==> src/rtl/mem_line_bridge_pkg.sv <==
// Shared types for the memory line bridge: FSM states, line geometry and the byte-merge helper.
package cache_types;

    localparam int unsigned LINE_BITS   = 256;
    localparam int unsigned OFFSET_BITS = 5;
    localparam int unsigned BEAT_BITS   = 64;
    localparam int unsigned WORD_BITS   = 32;

    typedef logic [31-OFFSET_BITS:0] line_tag_t;

    typedef enum logic [2:0] {
        IDLE,
        FILL,
        MERGE,
        FLUSH,
        RESP
    } bridge_state_t;

    function automatic logic [WORD_BITS-1:0] merge_bytes(
        input logic [WORD_BITS-1:0] old_word,
        input logic [WORD_BITS-1:0] new_word,
        input logic [3:0]           be
    );
        logic [WORD_BITS-1:0] w;
        w = old_word;
        for (int unsigned i = 0; i < 4; i++) begin
            if (be[i]) w[8*i +: 8] = new_word[8*i +: 8];
        end
        return w;
    endfunction

endpackage

==> src/rtl/mem_line_bridge_if.sv <==
// Word-port (CPU side) and burst-port (physical memory side) bundles for mem_line_bridge.
interface cpu_mem_if;
    logic        mem_read;
    logic        mem_write;
    logic [31:0] mem_address;
    logic [3:0]  mem_byte_enable;
    logic [31:0] mem_wdata;
    logic [31:0] mem_rdata;
    logic        mem_resp;

    modport master (
        output mem_read, mem_write, mem_address, mem_byte_enable, mem_wdata,
        input  mem_rdata, mem_resp
    );
    modport slave (
        input  mem_read, mem_write, mem_address, mem_byte_enable, mem_wdata,
        output mem_rdata, mem_resp
    );
endinterface

interface pmem_if;
    logic        pmem_read;
    logic        pmem_write;
    logic [31:0] pmem_address;
    logic [63:0] pmem_rdata;
    logic [63:0] pmem_wdata;
    logic        pmem_resp;

    modport master (
        output pmem_read, pmem_write, pmem_address, pmem_wdata,
        input  pmem_rdata, pmem_resp
    );
    modport slave (
        input  pmem_read, pmem_write, pmem_address, pmem_wdata,
        output pmem_rdata, pmem_resp
    );
endinterface

==> src/rtl/mem_line_bridge_line_buffer.sv <==
// Line storage for mem_line_bridge: beat-wide fill port, byte-masked word merge port, word and beat read ports.
module line_buffer
    import cache_types::*;
#(
    parameter int unsigned BEATS = 4,
    localparam int unsigned CNT_W  = $clog2(BEATS),
    localparam int unsigned WORD_W = $clog2(BEATS * 2)
) (
    input  logic                 clk,
    input  logic                 fill_en,
    input  logic [CNT_W-1:0]     fill_beat,
    input  logic [BEAT_BITS-1:0] fill_data,
    input  logic                 merge_en,
    input  logic [WORD_W-1:0]    merge_word,
    input  logic [WORD_BITS-1:0] merge_data,
    input  logic [3:0]           merge_be,
    input  logic [WORD_W-1:0]    rd_word,
    output logic [WORD_BITS-1:0] word_rdata,
    input  logic [CNT_W-1:0]     rd_beat,
    output logic [BEAT_BITS-1:0] beat_rdata
);

    logic [BEATS*BEAT_BITS-1:0] data;

    // Contents need no reset: the owner's valid bit decides whether they mean anything.
    always_ff @(posedge clk) begin
        if (fill_en) begin
            data[int'(fill_beat)*BEAT_BITS +: BEAT_BITS] <= fill_data;
        end
        if (merge_en) begin
            data[int'(merge_word)*WORD_BITS +: WORD_BITS] <=
                merge_bytes(data[int'(merge_word)*WORD_BITS +: WORD_BITS], merge_data, merge_be);
        end
    end

    assign word_rdata = data[int'(rd_word)*WORD_BITS +: WORD_BITS];
    assign beat_rdata = data[int'(rd_beat)*BEAT_BITS +: BEAT_BITS];

endmodule

==> src/rtl/mem_line_bridge.sv <==
// Word-port to 64-bit burst memory bridge with a single write-through line buffer.
// Define MEM_LINE_BUFFER_EN to enable hit detection; otherwise every access goes to memory.
module mem_line_bridge
    import cache_types::*;
#(
    parameter int unsigned BEATS = 4
) (
    input  logic     clk,
    input  logic     rst_n,
    cpu_mem_if.slave cpu,
    pmem_if.master   pmem
);

    localparam int unsigned CNT_W  = $clog2(BEATS);
    localparam int unsigned WORD_W = $clog2(BEATS * 2);
    localparam int unsigned OFF_W  = WORD_W + 2;
    localparam int unsigned TAG_W  = 32 - OFF_W;
    localparam logic [CNT_W-1:0] LAST_BEAT = CNT_W'(BEATS - 1);

`ifdef MEM_LINE_BUFFER_EN
    localparam bit HIT_EN = 1'b1;
`else
    localparam bit HIT_EN = 1'b0;
`endif

    bridge_state_t        state;
    logic [CNT_W-1:0]     cnt;
    logic                 valid;
    logic [TAG_W-1:0]     tag;

    logic [TAG_W-1:0]     req_tag;
    logic [WORD_W-1:0]    req_word;
    logic [3:0]           req_be;
    logic [31:0]          req_wdata;
    logic                 req_write;

    logic                 mem_resp_q;
    logic [31:0]          mem_rdata_q;
    logic                 pmem_read_q;
    logic                 pmem_write_q;
    logic [63:0]          pmem_wdata_q;

    logic [TAG_W-1:0]     cpu_tag;
    logic [WORD_W-1:0]    cpu_word;
    logic                 hit;
    logic [CNT_W-1:0]     req_beat;
    logic                 req_half;
    logic [WORD_W-1:0]    rd_word;
    logic [CNT_W-1:0]     rd_beat;
    logic [31:0]          word_rdata;
    logic [63:0]          beat_rdata;
    logic [31:0]          merged_word;
    logic [31:0]          fill_word;
    logic [63:0]          flush_beat0;
    logic                 fill_en;
    logic                 merge_en;

    assign cpu_tag  = cpu.mem_address[31:OFF_W];
    assign cpu_word = cpu.mem_address[OFF_W-1:2];
    assign hit      = HIT_EN && valid && (tag == cpu_tag);
    assign req_beat = req_word[WORD_W-1:1];
    assign req_half = req_word[0];

    assign rd_word  = (state == IDLE) ? cpu_word : req_word;
    assign rd_beat  = (state == FLUSH) ? cnt + CNT_W'(1) : '0;
    assign fill_en  = (state == FILL) && pmem.pmem_resp;
    assign merge_en = (state == MERGE);

    line_buffer #(.BEATS(BEATS)) u_line (
        .clk        (clk),
        .fill_en    (fill_en),
        .fill_beat  (cnt),
        .fill_data  (pmem.pmem_rdata),
        .merge_en   (merge_en),
        .merge_word (req_word),
        .merge_data (req_wdata),
        .merge_be   (req_be),
        .rd_word    (rd_word),
        .word_rdata (word_rdata),
        .rd_beat    (rd_beat),
        .beat_rdata (beat_rdata)
    );

    assign merged_word = merge_bytes(word_rdata, req_wdata, req_be);

    // The buffer updates on the same edge the registered outputs load, so the
    // last fill beat and the merged word are forwarded around the storage.
    always_comb begin
        fill_word = word_rdata;
        if (req_beat == cnt) begin
            fill_word = req_half ? pmem.pmem_rdata[63:32] : pmem.pmem_rdata[31:0];
        end
        flush_beat0 = beat_rdata;
        if (req_beat == '0) begin
            if (req_half) flush_beat0[63:32] = merged_word;
            else          flush_beat0[31:0]  = merged_word;
        end
    end

    always_ff @(posedge clk or negedge rst_n) begin
        if (!rst_n) begin
            state        <= IDLE;
            cnt          <= '0;
            valid        <= 1'b0;
            tag          <= '0;
            req_tag      <= '0;
            req_word     <= '0;
            req_be       <= '0;
            req_wdata    <= '0;
            req_write    <= 1'b0;
            mem_resp_q   <= 1'b0;
            mem_rdata_q  <= '0;
            pmem_read_q  <= 1'b0;
            pmem_write_q <= 1'b0;
            pmem_wdata_q <= '0;
        end else begin
            mem_resp_q <= 1'b0;
            case (state)
                IDLE: begin
                    if (cpu.mem_read || cpu.mem_write) begin
                        req_tag   <= cpu_tag;
                        req_word  <= cpu_word;
                        req_be    <= cpu.mem_byte_enable;
                        req_wdata <= cpu.mem_wdata;
                        req_write <= cpu.mem_write;
                        if (hit && cpu.mem_write) begin
                            state <= MERGE;
                        end else if (hit) begin
                            state       <= RESP;
                            mem_resp_q  <= 1'b1;
                            mem_rdata_q <= word_rdata;
                        end else begin
                            // The old line is overwritten beat by beat from here on.
                            state       <= FILL;
                            cnt         <= '0;
                            valid       <= 1'b0;
                            pmem_read_q <= 1'b1;
                        end
                    end
                end
                FILL: begin
                    if (pmem.pmem_resp) begin
                        cnt <= cnt + CNT_W'(1);
                        if (cnt == LAST_BEAT) begin
                            pmem_read_q <= 1'b0;
                            valid       <= 1'b1;
                            tag         <= req_tag;
                            if (req_write) begin
                                state <= MERGE;
                            end else begin
                                state       <= RESP;
                                mem_resp_q  <= 1'b1;
                                mem_rdata_q <= fill_word;
                            end
                        end
                    end
                end
                MERGE: begin
                    state        <= FLUSH;
                    cnt          <= '0;
                    pmem_write_q <= 1'b1;
                    pmem_wdata_q <= flush_beat0;
                end
                FLUSH: begin
                    if (pmem.pmem_resp) begin
                        cnt <= cnt + CNT_W'(1);
                        if (cnt == LAST_BEAT) begin
                            state        <= RESP;
                            pmem_write_q <= 1'b0;
                            mem_resp_q   <= 1'b1;
                            mem_rdata_q  <= word_rdata;
                        end else begin
                            pmem_wdata_q <= beat_rdata;
                        end
                    end
                end
                RESP: begin
                    state <= IDLE;
                end
                default: begin
                    state <= IDLE;
                end
            endcase
        end
    end

    assign cpu.mem_resp      = mem_resp_q;
    assign cpu.mem_rdata     = mem_rdata_q;
    assign pmem.pmem_read    = pmem_read_q;
    assign pmem.pmem_write   = pmem_write_q;
    assign pmem.pmem_address = {req_tag, {OFF_W{1'b0}}};
    assign pmem.pmem_wdata   = pmem_wdata_q;

endmodule

==> src/flat_wrapper.sv <==
// flat-port wrapper written by rule: the top's interface ports become plain ports
module mem_line_bridge_flat import cache_types::*;
#(
    parameter int unsigned BEATS = 4
)
  (clk, rst_n, cpu_mem_read, cpu_mem_write, cpu_mem_address, cpu_mem_byte_enable, cpu_mem_wdata, cpu_mem_rdata, cpu_mem_resp, pmem_pmem_read, pmem_pmem_write, pmem_pmem_address, pmem_pmem_wdata, pmem_pmem_rdata, pmem_pmem_resp);
  cpu_mem_if cpu_i ();
  pmem_if pmem_i ();
  input  logic clk;
  input  logic rst_n;
  input wire logic [$bits(cpu_i.mem_read)-1:0] cpu_mem_read;
  input wire logic [$bits(cpu_i.mem_write)-1:0] cpu_mem_write;
  input wire logic [$bits(cpu_i.mem_address)-1:0] cpu_mem_address;
  input wire logic [$bits(cpu_i.mem_byte_enable)-1:0] cpu_mem_byte_enable;
  input wire logic [$bits(cpu_i.mem_wdata)-1:0] cpu_mem_wdata;
  output wire logic [$bits(cpu_i.mem_rdata)-1:0] cpu_mem_rdata;
  output wire logic [$bits(cpu_i.mem_resp)-1:0] cpu_mem_resp;
  output wire logic [$bits(pmem_i.pmem_read)-1:0] pmem_pmem_read;
  output wire logic [$bits(pmem_i.pmem_write)-1:0] pmem_pmem_write;
  output wire logic [$bits(pmem_i.pmem_address)-1:0] pmem_pmem_address;
  output wire logic [$bits(pmem_i.pmem_wdata)-1:0] pmem_pmem_wdata;
  input wire logic [$bits(pmem_i.pmem_rdata)-1:0] pmem_pmem_rdata;
  input wire logic [$bits(pmem_i.pmem_resp)-1:0] pmem_pmem_resp;
  assign cpu_i.mem_read = cpu_mem_read;
  assign cpu_i.mem_write = cpu_mem_write;
  assign cpu_i.mem_address = cpu_mem_address;
  assign cpu_i.mem_byte_enable = cpu_mem_byte_enable;
  assign cpu_i.mem_wdata = cpu_mem_wdata;
  assign cpu_mem_rdata = cpu_i.mem_rdata;
  assign cpu_mem_resp = cpu_i.mem_resp;
  assign pmem_pmem_read = pmem_i.pmem_read;
  assign pmem_pmem_write = pmem_i.pmem_write;
  assign pmem_pmem_address = pmem_i.pmem_address;
  assign pmem_pmem_wdata = pmem_i.pmem_wdata;
  assign pmem_i.pmem_rdata = pmem_pmem_rdata;
  assign pmem_i.pmem_resp = pmem_pmem_resp;
  mem_line_bridge #(.BEATS(BEATS)) u_core (.clk(clk), .rst_n(rst_n), .cpu(cpu_i), .pmem(pmem_i));
endmodule
==> config.mk <==
export PLATFORM = ihp-sg13g2
export DESIGN_NAME = mem_line_bridge_flat
export DESIGN_NICKNAME = d
export VERILOG_FILES = /design/src/rtl/mem_line_bridge_pkg.sv /design/src/rtl/mem_line_bridge_if.sv /design/src/rtl/mem_line_bridge_line_buffer.sv /design/src/rtl/mem_line_bridge.sv /design/src/flat_wrapper.sv
export SDC_FILE = /design/constraint.sdc
export NUM_CORES = 1
export LEC_CHECK = 0
export BUFFER_PORTS_ARGS = -buffer_cell sg13g2_buf_2
export CAP_MARGIN = 20
export CORE_MARGIN = 24
export CORE_UTILIZATION = 45
export CTS_BUF_LIST = sg13g2_buf_8
export CTS_CLUSTER_DIAMETER = 50
export DETAILED_ROUTE_END_ITERATION = 16
export GPL_TIMING_DRIVEN = 0
export PLACE_DENSITY_LB_ADDON = 0.25
export RECOVER_POWER = 25
export SKIP_CTS_REPAIR_TIMING = 1
export SYNTH_ARGS = -nofsm -noshare
export SYNTH_HDL_FRONTEND = slang
export SYNTH_HIERARCHICAL = 1
export SYNTH_SLANG_ARGS = --single-unit
==> constraint.sdc <==
create_clock -name clk -period 2.15 [get_ports clk]
set_input_delay 0.215 -clock clk [delete_from_list [all_inputs] [get_ports clk]]
set_output_delay 0.215 -clock clk [all_outputs]
set_load 0.01 [all_outputs]
==> ihp-sg13g2_excerpts/config.mk <==
# From ihp-sg13g2/config.mk (excerpt)
# The design's config.mk overrides what is set with ?=.
export DONT_USE_CELLS += \
sg13g2_lgcp_1 \
sg13g2_sighold \
sg13g2_slgcp_1 \
sg13g2_dfrbp_2
export MIN_ROUTING_LAYER    ?= Metal2
export MAX_ROUTING_LAYER    ?= Metal5
==> ihp-sg13g2_excerpts/tech.lef <==
# From ihp-sg13g2/lef/sg13g2_tech.lef (excerpt)
LAYER Metal1
  TYPE ROUTING ;
  DIRECTION HORIZONTAL ;
  PITCH 0.42 ;
  WIDTH 0.16 ;
END Metal1
LAYER Metal2
  TYPE ROUTING ;
  DIRECTION VERTICAL ;
  PITCH 0.48 ;
  WIDTH 0.20 ;
END Metal2
LAYER Metal3
  TYPE ROUTING ;
  DIRECTION HORIZONTAL ;
  PITCH 0.42 ;
  WIDTH 0.20 ;
END Metal3
LAYER Metal4
  TYPE ROUTING ;
  DIRECTION VERTICAL ;
  PITCH 0.48 ;
  WIDTH 0.20 ;
END Metal4
LAYER Metal5
  TYPE ROUTING ;
  DIRECTION HORIZONTAL ;
  PITCH 0.42 ;
  WIDTH 0.20 ;
END Metal5
# From ihp-sg13g2/lef/sg13g2_stdcell.lef (excerpt)
SITE CoreSite
  CLASS CORE ;
  SIZE 0.48 BY 3.78 ;
END CoreSite
==> ihp-sg13g2_excerpts/setRC.tcl <==
# From ihp-sg13g2/setRC.tcl (excerpt)
# Resistance in kohm and capacitance in pF, per um of wire. Final timing uses extracted values instead.
set_layer_rc -layer Metal2 -resistance 2.53519E-03 -capacitance 1.69121E-04
set_layer_rc -layer Metal3 -resistance 1.54329E-03 -capacitance 1.82832E-04
set_layer_rc -layer Metal4 -resistance 6.31424E-04 -capacitance 1.66454E-04
set_layer_rc -layer Metal5 -resistance 6.84051E-04 -capacitance 8.57431E-05
set_wire_rc -signal -resistance 2.07259E-03 -capacitance 1.73072E-04
set_wire_rc -clock -resistance 2.48603E-03 -capacitance 1.44812E-04
==> ihp-sg13g2_excerpts/cells.lib <==
/* Excerpt of the cell library that the flow read, with its values unchanged. It holds, for a
   selection of cell families, the type with the most total area after synthesis (run 1). It also
   covers part of the worst setup path after synthesis (run 1). Delay tables are given for some arcs
   of that path. Of an arc's conditions, only those that set its delay on the path are kept. The
   other tables are samples, cut to their first index points. Everything else is left out. */
/* ihp-sg13g2/lib/sg13g2_stdcell_typ_1p20V_25C.lib */
library (sg13g2_stdcell_typ_1p20V_25C) {
  delay_model : table_lookup;
  capacitive_load_unit (1,pf);
  leakage_power_unit : "1pW";
  time_unit : "1ns";
  voltage_unit : "1V";
  input_threshold_pct_fall : 50;
  input_threshold_pct_rise : 50;
  nom_temperature : 25;
  nom_voltage : 1.2;
  output_threshold_pct_fall : 50;
  output_threshold_pct_rise : 50;
  slew_lower_threshold_pct_fall : 20;
  slew_lower_threshold_pct_rise : 20;
  slew_upper_threshold_pct_fall : 80;
  slew_upper_threshold_pct_rise : 80;
  operating_conditions (sg13g2_stdcell_typ_1p20V_25C) {
    process : 1;
    temperature : 25;
    voltage : 1.2;
  }
  power_lut_template (POWER_7x7ds1) {
    variable_1 : input_transition_time;
    variable_2 : total_output_net_capacitance;
  }
  lu_table_template (TIMING_DELAY_7x7ds1) {
    variable_1 : input_net_transition;
    variable_2 : total_output_net_capacitance;
  }
  power_lut_template (passive_POWER_7x1ds1) {
    variable_1 : input_transition_time;
  }
  cell (sg13g2_a221oi_1) {
    area : 14.5152;
    cell_leakage_power : 157.856;
    pin (Y) {
      direction : "output";
      function : "!((A1*A2)+(B1*B2)+C1)";
    }
    pin (A1) {
      direction : "input";
      capacitance : 0.00296655;
    }
    pin (A2) {
      direction : "input";
      capacitance : 0.00300247;
    }
    pin (B1) {
      direction : "input";
      capacitance : 0.00292453;
    }
    pin (B2) {
      direction : "input";
      capacitance : 0.00302059;
    }
    pin (C1) {
      direction : "input";
      capacitance : 0.0028559;
    }
  }
  cell (sg13g2_buf_1) {
    area : 7.2576;
    pin (X) {
      direction : "output";
      function : "A";
      timing () {
        related_pin : "A";
        timing_sense : positive_unate;
        timing_type : combinational;
        cell_rise (TIMING_DELAY_7x7ds1) {
          index_1 ("0.0186, 0.0966, 0.174, 0.3294, 0.6408, 1.263, 2.5074");
          index_2 ("0.001, 0.0234, 0.039, 0.0648, 0.108, 0.18, 0.3");
          values ( \
            "0.0497009, 0.115315, 0.158891, 0.230819, 0.350969, 0.551218, 0.884669", \
            "0.0829743, 0.149228, 0.192875, 0.26469, 0.385024, 0.585176, 0.91895", \
            "0.103788, 0.170779, 0.214343, 0.286279, 0.406452, 0.606907, 0.940268", \
            "0.132908, 0.202704, 0.246186, 0.317797, 0.437829, 0.63809, 0.971759", \
            "0.172056, 0.249008, 0.292117, 0.363637, 0.483223, 0.683356, 1.01661", \
            "0.224761, 0.315172, 0.358203, 0.429152, 0.5489, 0.747993, 1.08054", \
            "0.295565, 0.406667, 0.45348, 0.525325, 0.64542, 0.845755, 1.1786" \
          );
        }
      }
    }
    pin (A) {
      direction : "input";
      capacitance : 0.00226339;
    }
  }
  cell (sg13g2_buf_8) {
    area : 23.5872;
    cell_leakage_power : 692.69;
    pin (X) {
      direction : "output";
      function : "A";
    }
    pin (A) {
      direction : "input";
      capacitance : 0.00856578;
    }
  }
  cell (sg13g2_dfrbpq_1) {
    area : 48.9888;
    cell_leakage_power : 510.516;
    pin (Q) {
      direction : "output";
      function : "IQ";
    }
    pin (CLK) {
      direction : "input";
      capacitance : 0.00276968;
      internal_power () {
        rise_power (passive_POWER_7x1ds1) {
          index_1 ("0.0186, 0.0966");
          values ( \
            "0.0110468, 0.0106605" \
          );
        }
      }
    }
    pin (D) {
      direction : "input";
      capacitance : 0.00141962;
    }
    pin (RESET_B) {
      direction : "input";
      capacitance : 0.00508666;
    }
    ff (IQ,IQN) {
      clear : "RESET_B'";
      clocked_on : "CLK";
      next_state : "D";
    }
  }
  cell (sg13g2_mux2_1) {
    area : 18.144;
    cell_leakage_power : 246.339;
    pin (X) {
      direction : "output";
      function : "(!S*A0)+(S*A1)";
      timing () {
        related_pin : "S";
        timing_sense : positive_unate;
        timing_type : combinational;
        when : "(!A0 * A1)";
        cell_rise (TIMING_DELAY_7x7ds1) {
          index_1 ("0.0186, 0.0966, 0.174, 0.3294, 0.6408, 1.263, 2.5074");
          index_2 ("0.001, 0.0234, 0.039, 0.0648, 0.108, 0.18, 0.3");
          values ( \
            "0.0808728, 0.150152, 0.193838, 0.265669, 0.385407, 0.584785, 0.916762", \
            "0.113414, 0.183284, 0.227079, 0.298858, 0.418772, 0.617998, 0.949924", \
            "0.136715, 0.207691, 0.251577, 0.32345, 0.443238, 0.642549, 0.974643", \
            "0.171314, 0.244714, 0.288712, 0.360701, 0.480434, 0.679789, 1.01169", \
            "0.219989, 0.299167, 0.343024, 0.41516, 0.53493, 0.734569, 1.06642", \
            "0.282658, 0.373902, 0.418993, 0.490737, 0.610973, 0.810027, 1.14211", \
            "0.36298, 0.472968, 0.520724, 0.594256, 0.714521, 0.914576, 1.24661" \
          );
        }
      }
      internal_power () {
        related_pin : "S";
        rise_power (POWER_7x7ds1) {
          index_1 ("0.0186, 0.0966");
          index_2 ("0.001, 0.0234, 0.039");
          values ( \
            "0.00907677, 0.00945737, 0.00948487", \
            "0.00898543, 0.00934673, 0.00940513" \
          );
        }
      }
    }
    pin (A0) {
      direction : "input";
      capacitance : 0.00278055;
    }
    pin (A1) {
      direction : "input";
      capacitance : 0.00288461;
    }
    pin (S) {
      direction : "input";
      capacitance : 0.00505031;
    }
  }
  cell (sg13g2_o21ai_1) {
    area : 9.072;
    cell_leakage_power : 126.64;
    pin (Y) {
      direction : "output";
      function : "!((A1+A2)*B1)";
    }
    pin (A1) {
      direction : "input";
      capacitance : 0.00337155;
    }
    pin (A2) {
      direction : "input";
      capacitance : 0.0033406;
    }
    pin (B1) {
      direction : "input";
      capacitance : 0.00320963;
    }
  }
}
# Yosys cells after proc, flatten, opt, wreduce, memory -nomap -nowiden

Cells that the tools add are included.

Add/sub/neg operators: 3
Eq/ne operators: 13
Shift-type cells: 7
Muxes and demuxes: 53
Reductions and logical operators: 16

Operator list:

| cell                        | number |
|---|---|
| $bwmux W256                 | 2 |
| $mux W256                   | 2 |
| $shiftx A256 B9 Y32         | 2 |
| $mux W32                    | 9 |
| $shift A32 B34 Y256 const A | 1 |
| $shift A64 B34 Y256 const A | 1 |
| $shiftx A256 B9 Y64         | 1 |
| $shiftx A32 B34 Y256        | 1 |
| $shiftx A64 B34 Y256        | 1 |
| $mux W64                    | 3 |
| $pmux W64 S2                | 1 |
| $mux W8                     | 12 |
| $neg A8 Y34                 | 2 |
| $pmux W32 S2                | 1 |
| $mux W3                     | 7 |
| $ne A2 B2 Y1 const B        | 7 |
| $pmux W3 S4                 | 1 |
| $reduce_and A3 Y1           | 3 |
| $mux W1                     | 8 |
| $eq A3 B2 Y1 const B        | 2 |
| $mux W2                     | 3 |
| $pmux W1 S2                 | 3 |
| $pmux W2 S3                 | 1 |
| $reduce_and A6 Y1           | 1 |
| other kinds (15)            | 17 |

Register bits: 427
Input port bits: 137
Output and inout bits: 131
Logic and storage cells: 105

# Depth between registers and ports, before layout

Gate-level depths: netlist (run 1).

Word-level depth: 8
Mapped depth: 11
Depth with buffers taken out: 7

# Modules after synthesis

Netlist (run 1), hierarchy kept.

By module, submodules not included:

| module          | instances | cells each | area an instance (um^2) | sequential area each (um^2) |
|---|---|---|---|---|
| line_buffer     | 1         | 2,148      | 39,645.4                | 12,541.1 |
| mem_line_bridge | 1         | 670        | 16,075.5                | 8,377.1 |

# Worst setup path before layout (run 1)

OpenSTA, ideal clock, no wires.

Path type: register to register
Start point: reg u_core.state[0]
End point: reg u_core.pmem_wdata_q[15], in the netlist u_core/pmem.pmem_wdata[15]
Library setup time: 0.122 ns
Arrival: 1.675 ns
Required time: 2.028 ns
Setup slack: 0.353 ns
Stages on the path, launching flop included: 12
Path buffers: 4
Clock period less this slack: 1.797 ns
Cells stage by stage: dfrbpq_1 buf_16 nor3_2 mux2_1 buf_1 buf_4 buf_4 mux4_1 mux2_1 mux2_1 mux2_1 mux2_1

Word-level cells in the longest chain between the ends: 7
Elaborated cells between the ends (all ways): 17
Those cells by class: eq/ne: 4; shift: 2; mux: 8; reduce/logical: 3

RTL lines:

| element                   | RTL line                          | source |
|---|---|---|
| start: declaration        | mem_line_bridge.sv:26             | `bridge_state_t state;` |
| start signal: assignment  | mem_line_bridge.sv:102            | `state <= IDLE;` |
| start signal: assignment  | mem_line_bridge.sv:127            | `state <= MERGE;` |
| start signal: assignment  | mem_line_bridge.sv:129            | `state <= RESP;` |
| $logic_not A3 Y1          | mem_line_bridge.sv:64             | `assign rd_word = (state == IDLE) ? cpu_word : req_word;` |
| $mux W3                   | mem_line_bridge.sv:64             |  |
| via u_core.rd_word[0]     | mem_line_bridge.sv:48             | `logic [WORD_W-1:0] rd_word;` |
| $shiftx A256 B9 Y32       | mem_line_bridge_line_buffer.sv:36 | `assign word_rdata = data[int'(rd_word)*WORD_BITS +: WORD_BITS];` |
| via u_core.word_rdata[15] | mem_line_bridge.sv:50             | `logic [31:0] word_rdata;` |
| $mux W8                   | mem_line_bridge_pkg.sv:27         | `if (be[i]) w[8*i +: 8] = new_word[8*i +: 8];` |
| $mux W32                  | mem_line_bridge.sv:95             | `if (req_half) flush_beat0[63:32] = merged_word;` |
| $mux W64                  | mem_line_bridge.sv:94             | `if (req_beat == '0) begin` |
| $pmux W64 S2              | mem_line_bridge.sv:118            | `case (state)` |
| end signal: assignment    | mem_line_bridge.sv:162            | `pmem_wdata_q <= flush_beat0;` |
| end signal: assignment    | mem_line_bridge.sv:173            | `pmem_wdata_q <= beat_rdata;` |
| end: declaration          | mem_line_bridge.sv:41             | `logic [63:0] pmem_wdata_q;` |

The timed path passes the listed nets, and every way through them passes these cells. The select of a mux whose other input is x is not followed.
A chain may end at the register's enable or synchronous reset.

# Worst setup path after layout (run 1)

Start point: reg u_core.state[1]
End point: reg u_core.pmem_wdata_q[12], in the netlist u_core/pmem.pmem_wdata[12]

The elaborated chain is that of the path after synthesis.

# Cells and area after synthesis (run 1), for the excerpt's cell types

Instances and area:

| cell type        | number | area of all instances (um^2) |
|---|---|---|
| dfrbpq_1         | 427    | 20,918.2 |
| mux2_1           | 610    | 11,067.8 |
| buf_8            | 81     | 1,910.6 |
| a221oi_1         | 109    | 1,582.2 |
| o21ai_1          | 171    | 1,551.3 |
| buf_1            | 34     | 246.8 |
| other types (37) | 1,386  | 18,444.1 |
| all cells        | 2,818  | 55,720.9 |

# Worst setup path after synthesis (run 1), arc by arc

OpenSTA, ideal clock, no wires.

Path type: register to register
Launch clock arrival: 0.0000 ns

Arc by arc:

| cell type | pins     | edge in and out | slew at the input (ns) | fanout | load capacitance (pF) | cell delay (ns) |
|---|---|---|---|---|---|---|
| dfrbpq_1  | CLK -> Q | rise -> fall    | 0.0000                 | 1      | 0.0168                | 0.1839 |
| buf_16    | A -> X   | fall -> fall    | 0.0597                 | 7      | 0.0262                | 0.0872 |
| nor3_2    | A -> Y   | fall -> rise    | 0.0223                 | 6      | 0.0243                | 0.1750 |
| mux2_1    | S -> X   | rise -> rise    | 0.1850                 | 1      | 0.0023                | 0.1433 |
| buf_1     | A -> X   | rise -> rise    | 0.0287                 | 2      | 0.0065                | 0.0702 |
| buf_4     | A -> X   | rise -> rise    | 0.0371                 | 9      | 0.0586                | 0.1280 |
| buf_4     | A -> X   | rise -> rise    | 0.0742                 | 10     | 0.0983                | 0.1803 |
| mux4_1    | S0 -> X  | rise -> fall    | 0.1120                 | 1      | 0.0028                | 0.2461 |
| mux2_1    | A1 -> X  | fall -> fall    | 0.0393                 | 2      | 0.0056                | 0.1207 |
| mux2_1    | A0 -> X  | fall -> fall    | 0.0429                 | 2      | 0.0055                | 0.1220 |
| mux2_1    | A0 -> X  | fall -> fall    | 0.0426                 | 1      | 0.0028                | 0.1131 |
| mux2_1    | A1 -> X  | fall -> fall    | 0.0352                 | 1      | 0.0014                | 0.1052 |

Arrival: 1.6749 ns
Required time: 2.0282 ns
Setup slack: 0.3533 ns

==> results.toml, run 1 <==
[floorplan]
floorplan.initialDensity_pct = 45.54
die_x_um = 399.9
die_area_um2 = 159900
die_y_um = 399.9
core_area_um2 = 122400
io_pins = 268
rows = 92
taps = 0

[power]
p_per_area_nw_per_um2 = 801.5
power_mw = 53.85
p_leak_nw = 3968
ir_worst_vdd_mv = 39.47

[synthesis]
avgSynthCellArea_um2 = 19.77
synth_warnings = 5
yosysSeqAreaShare_pct = 37.54
synthesis.area_um2 = 55720
synth.distinct_cells = 43
ys_seq_elements = 427
netlist_instances = 2818

[global_routing]
grt_first_pass_wirelength_mm = 264.4
grt_pass1_vias = 26860
overflow = 0
grt_util_all_layers_pct = 15.79
grt_max_degree = 17
antenna_found_initial = 1

[timing]
max_slew_margin_pct = 76.45
final_max_slew_viol_count = 0
fin_worst_hold_slack_ns = 0.06136
tightestPinTransition_ns = 0.5905
period_share_pct = 100.7
fanout_violations = 1
finalHoldViolCount = 0
setup_ws_ns = -0.01450
setup_viol = 1
fmax_mhz = 462.0
skew_ns = 0.01559
min_period_ns = 2.165

[placement]
gp_congestion = 0.5384
portBuffers = 260
place_area_um2 = 61950
place_inst = 3611
post-dp-hpwl_mm = 156.9

[final_layout]
seqCellArea_um2 = 20920
fillCellCount = 6570
drive_gt1_share_pct = 23.07
multiInputGateArea_um2 = 29150
instances_no_fill = 3875
diodes = 0
area_growth_pct = 20.58
finalNetCount = 3939
final_area_um2 = 67190

[critical_path]
r2r_start = "u_core/state[1]$_DFFE_PN0P_"
critPathTopFamily = "multiplexers"
crit_buf_inv = 7
worstPathRequired_ns = 2.43
cp_data_arrival_time_ns = 2.45
worstSetupStartpointType = "flop"
path_cells = "buf_16, buf_4, nor3_2, buf_8, mux2_1, buf_4, buf_8, buf_4, buf_8, mux4_1, mux2_1, mux2_1, mux2_1, mux2_1"
end_kind = "flop"
critPathSlowestCell = "dfrbpq_1"
cp_max_fo = 8
path_class = "flop to flop"
crit_path_max_incr_delay_ns = 0.20
crit_top_cell = "mux2_1"
startpoint = "u_core/state[1]$_DFFE_PN0P_"

[flow_run]
max_cap_violations = 0

[route]
vias_per_cell = 7.276
wirelength_mm = 201.8
drtIter0Drc = 2725
antenna_left = 0
wl_per_cell_um = 52.08
metal2Wirelength_mm = 85.74
route.metal4.wl_mm = 19.37
drc = 0
wl_metal3_mm = 94.07
vias = 28200
drtPass1Iterations = 5

[cts]
cts_buffers = 111
clkLatencyLatePin_ns = 0.40
cts.clk_slew.worst_paths_ns = 0.03
cts_htree_levels = 4
clockBufferDepth = 3
root_buffer = "buf_8"
cts_tree = "done"
clkSinkCount = 427

[worst_hold_path]
min_from = "cpu_mem_read"
hp-class = "input pin to flop"

[status]
status = "finished, violations left"
violations = "fanout limit, setup timing"
## cell families (layout without fill, tap and decap cells)
family,after synthesis,in the layout,synth area share (%)
compound gates,349,349,6.921
mux,783,783,30.26
simple gates,865,865,15.00
xor+xnor,3,3,0.07815
flops,427,427,37.54
buf+inv,389,1187,10.18
other cells,2,261,0.02605
## cells in the mapped netlist, drive strengths merged
master,n,area share [%]
xor2,2,0.052
o21ai,171,2.8
nand2b,135,2.2
a21oi,27,0.44
nand2,92,1.2
dfrbpq,427,38
nand3b,5,0.11
nand3,99,1.6
buf,338,9.7
a22oi,30,0.58
mux2,654,21
or3,33,0.76
or2,53,0.87
and2,34,0.56
nor3,156,3.5
nor4,18,0.66
xnor2,1,0.026
nor2b,11,0.21
and3,1,0.023
nor2,211,2.8
or4,17,0.44
inv,51,0.52
a21o,12,0.27
tiehi,1,0.013
mux4,129,8.8
tielo,1,0.013
a221oi,109,2.8
## cells in the final DEF (no fill, tap or decap), types with 99 or more instances in the layout
cell type	synthesis	final
nand2b_1	132	132
mux4_1	129	129
buf_4	107	127
o21ai_1	171	171
a221oi_1	109	109
buf_1	34	337
tiehi	1	256
nor2_1	210	208
nand3_1	99	99
dfrbpq_1	427	425
mux2_1	610	601
buf_2	99	292
buf_8	81	230
## path summary, 6_finish.rpt
kind | endpoint | slack, ns | depth (start not counted)
worst max-delay path | u_core/pmem.pmem_wdata[12]$_DFFE_PN0P_ | -0.01 | 14
worst min-delay path | u_core/req_write$_DFFE_PN0P_ | 0.06 | 4
worst max register to register | u_core/pmem.pmem_wdata[12]$_DFFE_PN0P_ | -0.01 | 14
worst min register to register | u_core/pmem.pmem_read$_DFFE_PN0P_ | 0.31 | 1
max in group asynchronous | u_core/pmem.pmem_wdata[35]$_DFFE_PN0P_ | 0.57 | 6
min in group asynchronous | u_core/cpu.mem_rdata[30]$_DFFE_PN0P_ | 0.51 | 3
## metal layers
metal	GRT usage (%)	part of all wire [%]
Metal2	33.84	42
Metal4	2.595	9.6
Metal5	0.4968	1.3
Metal3	27.00	47
## tightest hold or removal path: cells and delay by family
family,cells,cell delay (ns)
AO/OA/AOI/OAI,1,0.05
buffers and inverters,2,0.10
AND/OR/NAND/NOR,1,0.04
## cell type report
type,instances,area share [%]
Buffer,336,8.142
Clock buffer,123,4.318
Clock inverter,63,0.8426
Inverter,51,0.4321
Multi-Input combinational cell,2000,43.39
Sequential cell,427,31.14
Tie cell,261,2.819
Timing Repair Buffer,614,8.920
## where the power goes
part | internal [mW] | total [mW] | switching (mW)
sequential | 15.9 | 18.3 | 2.39
combinational | 14.6 | 28.2 | 13.6
clock | 4.40 | 7.37 | 2.97
total | 34.9 | 53.8 | 19.0
## sequential cells by signal, summed over array words and instances, names as in the netlist
signal,cells
u_core/cnt,2
u_core/cpu.mem_rdata,32
u_core/cpu.mem_resp,1
u_core/pmem.pmem_read,1
u_core/pmem.pmem_wdata,64
u_core/pmem.pmem_write,1
u_core/req_be,4
u_core/req_tag,27
u_core/req_wdata,32
u_core/req_word,3
u_core/req_write,1
u_core/state,3
u_core/u_line/data,256
## stage by stage
stage,util [%],TNS [ns],setup WS (ns)
after floorplan,-,0,0.3533
after global placement,49.00,-117.66,-0.8530
after detailed placement,50.63,-252.97,-1.767
after CTS,53.46,-260.10,-1.772
after global routing,54.91,-0.2774,-0.02812
final,54.91,-0.01450,-0.01450
(Power assumes the default switching activity.)
==> run 2, diff against run 1 <==
- REMOVE_ABC_BUFFERS: default -> 1
- clock period: 2.15 -> 1.8 ns (I/O delays scaled with it)
==> run 2 against run 1 <==
Effect of this change:
- critical path depth is 3 lower
- sequential power is 19% higher
- non-clock buffer count decreased by 149
- register-to-register slack worse by 0.11 ns
- the flow still finishes with violations (fanout limit, setup timing)
- final cell count fell by 4.2%
- largest cell class unchanged
- maximum frequency rose by 12%
- largest power group unchanged
- sequential share of layout area increased by 1.3 points
- via count down 7.0%
==> results.toml, run 2 (same netlist as run 1, synthesis figures left out) <==
[status]
status = "finished, violations left"
violations = "fanout limit, setup timing"

[timing]
skew_ns = 0.01605
final_max_slew_viol_count = 0
max_slew_margin_pct = 82.92
rsz0062_at_grt = "true"
tightestPinTransition_ns = 0.4283
finalHoldViolCount = 0
setup_viol = 56
fanout_violations = 1
min_period_ns = 1.926
setup_ws_ns = -0.1261
fin_worst_hold_slack_ns = 0.06987
period_share_pct = 107.0
fmax_mhz = 519.2

[cts]
clkSinkCount = 427
cts_tree = "done"
cts.clk_slew.worst_paths_ns = 0.03
cts_buffers = 99
root_buffer = "buf_8"
clkLatencyLatePin_ns = 0.40
clockBufferDepth = 3
cts_htree_levels = 4

[placement]
post-dp-hpwl_mm = 124.7
post-place-ws_ns = -1.441
gp_congestion = 0.5359
place_inst = 3410
portBuffers = 260

[global_routing]
antenna_found_initial = 0
grt_first_pass_wirelength_mm = 224.2
grt_pass1_vias = 25700
grt_util_all_layers_pct = 12.66
grt_max_degree = 17
overflow = 0

[critical_path]
startpoint = "u_core/state[1]$_DFFE_PN0P_"
cp_data_arrival_time_ns = 2.19
worstSetupStartpointType = "flop"
r2r_slack_ns = -0.13
endpoint = "u_core/pmem.pmem_wdata[47]$_DFFE_PN0P_"
rr_worst_depth = 11
cp_max_fo = 8
end_kind = "flop"
r2r_end = "u_core/pmem.pmem_wdata[47]$_DFFE_PN0P_"
worstPathRequired_ns = 2.07
path_class = "flop to flop"
r2r_start = "u_core/state[1]$_DFFE_PN0P_"

[route]
metal2Wirelength_mm = 75.47
vias_per_cell = 7.064
vias = 26230
route.metal4.wl_mm = 10.71
wl_metal3_mm = 75.39
wl_per_cell_um = 43.91
wirelength_mm = 163.0
antenna_left = 0
drc = 0
drtIter0Drc = 1950
drtPass1Iterations = 5

[floorplan]
io_pins = 268
die_y_um = 399.9
die_area_um2 = 159900
core_area_um2 = 122400
die_x_um = 399.9
taps = 0
rows = 92
floorplan.initialDensity_pct = 45.54

[worst_hold_path]
hp-class = "input pin to flop"
min_from = "pmem_pmem_rdata[9]"

[power]
power_mw = 60.43
ir_worst_vdd_mv = 20.23
p_leak_nw = 4098
p_per_area_nw_per_um2 = 937.1

[final_layout]
mostFrequentLayoutCells = "mux2_1 (598), dfrbpq_1 (419), buf_2 (325)"
instances_no_fill = 3713
area_growth_pct = 15.71
top_register = "u_core/u_line/data"
drive_gt1_share_pct = 22.17
diodes = 0
finalNetCount = 3778
largest_reg_flops = 256
final_common_cell = "mux2_1"

[flow_run]
max_cap_violations = 0
-- run 2: layer usage --
metal   GRT usage, %  share of wire [%]  vias to the layer above
Metal2         28.08                 46                    12630
Metal3         21.45                 46                     1332
Metal1             -                  -                    12200
Metal5        0.3631               0.89                        -
Metal4         1.415                6.6                       62
-- run 2: worst min-delay path by stage --
| stage | endpoint | slack [ns] | depth (start not counted) |
|---|---|---|---|
| floorplan | u_core/cnt[0]$_DFFE_PN0P_ | 0.28 | 0 |
| global placement | u_core/pmem.pmem_write$_DFFE_PN0P_ | 0.29 | 2 |
| detailed placement | u_core/pmem.pmem_write$_DFFE_PN0P_ | 0.29 | 2 |
| CTS | u_core/req_be[0]$_DFFE_PN0P_ | -0.08 | 2 |
| global route | u_core/u_line/data[139]$_DFF_P_ | 0.02 | 3 |
| finish | u_core/u_line/data[137]$_DFF_P_ | 0.07 | 3 |
-- run 2: critical path: stages, from the launching register on --
cell and delay (ns):
dfrbpq_2 0.20, buf_8 0.08, nor3_2 0.17, mux2_2 0.29, buf_8 0.12, buf_16 0.09, buf_16 0.08, mux4_1 0.17
mux2_2 0.14, mux2_1 0.14, mux2_1 0.17, mux2_1 0.14
-- run 2: metrics by stage --
stage	setup TNS [ns]	instance area [um^2]	utilization, %
final	-2.663	64480	52.70
after global placement	-1795.08	54580	44.61
after CTS	-276.58	61000	49.86
after detailed placement	-269.85	57560	47.05
after global routing	-7.673	64480	52.70
after floorplan	-739.75	52220	-
-- run 2: final cells by class --
cell class / count / area, um^2
fill: 6609 / 57880
multi-input combinational: 2000 / 29190
sequential: 427 / 20930
timing repair buffer: 801 / 8733
clock buffer: 127 / 2996
tie: 261 / 1894
clock inverter: 46 / 442.7
inverter: 51 / 290.3
-- run 2: power by group --
part	switching, mW	internal [mW]
Combinational	14.1	15.7
Sequential	2.80	19.0
Clock	3.43	5.37
Total	20.3	40.1
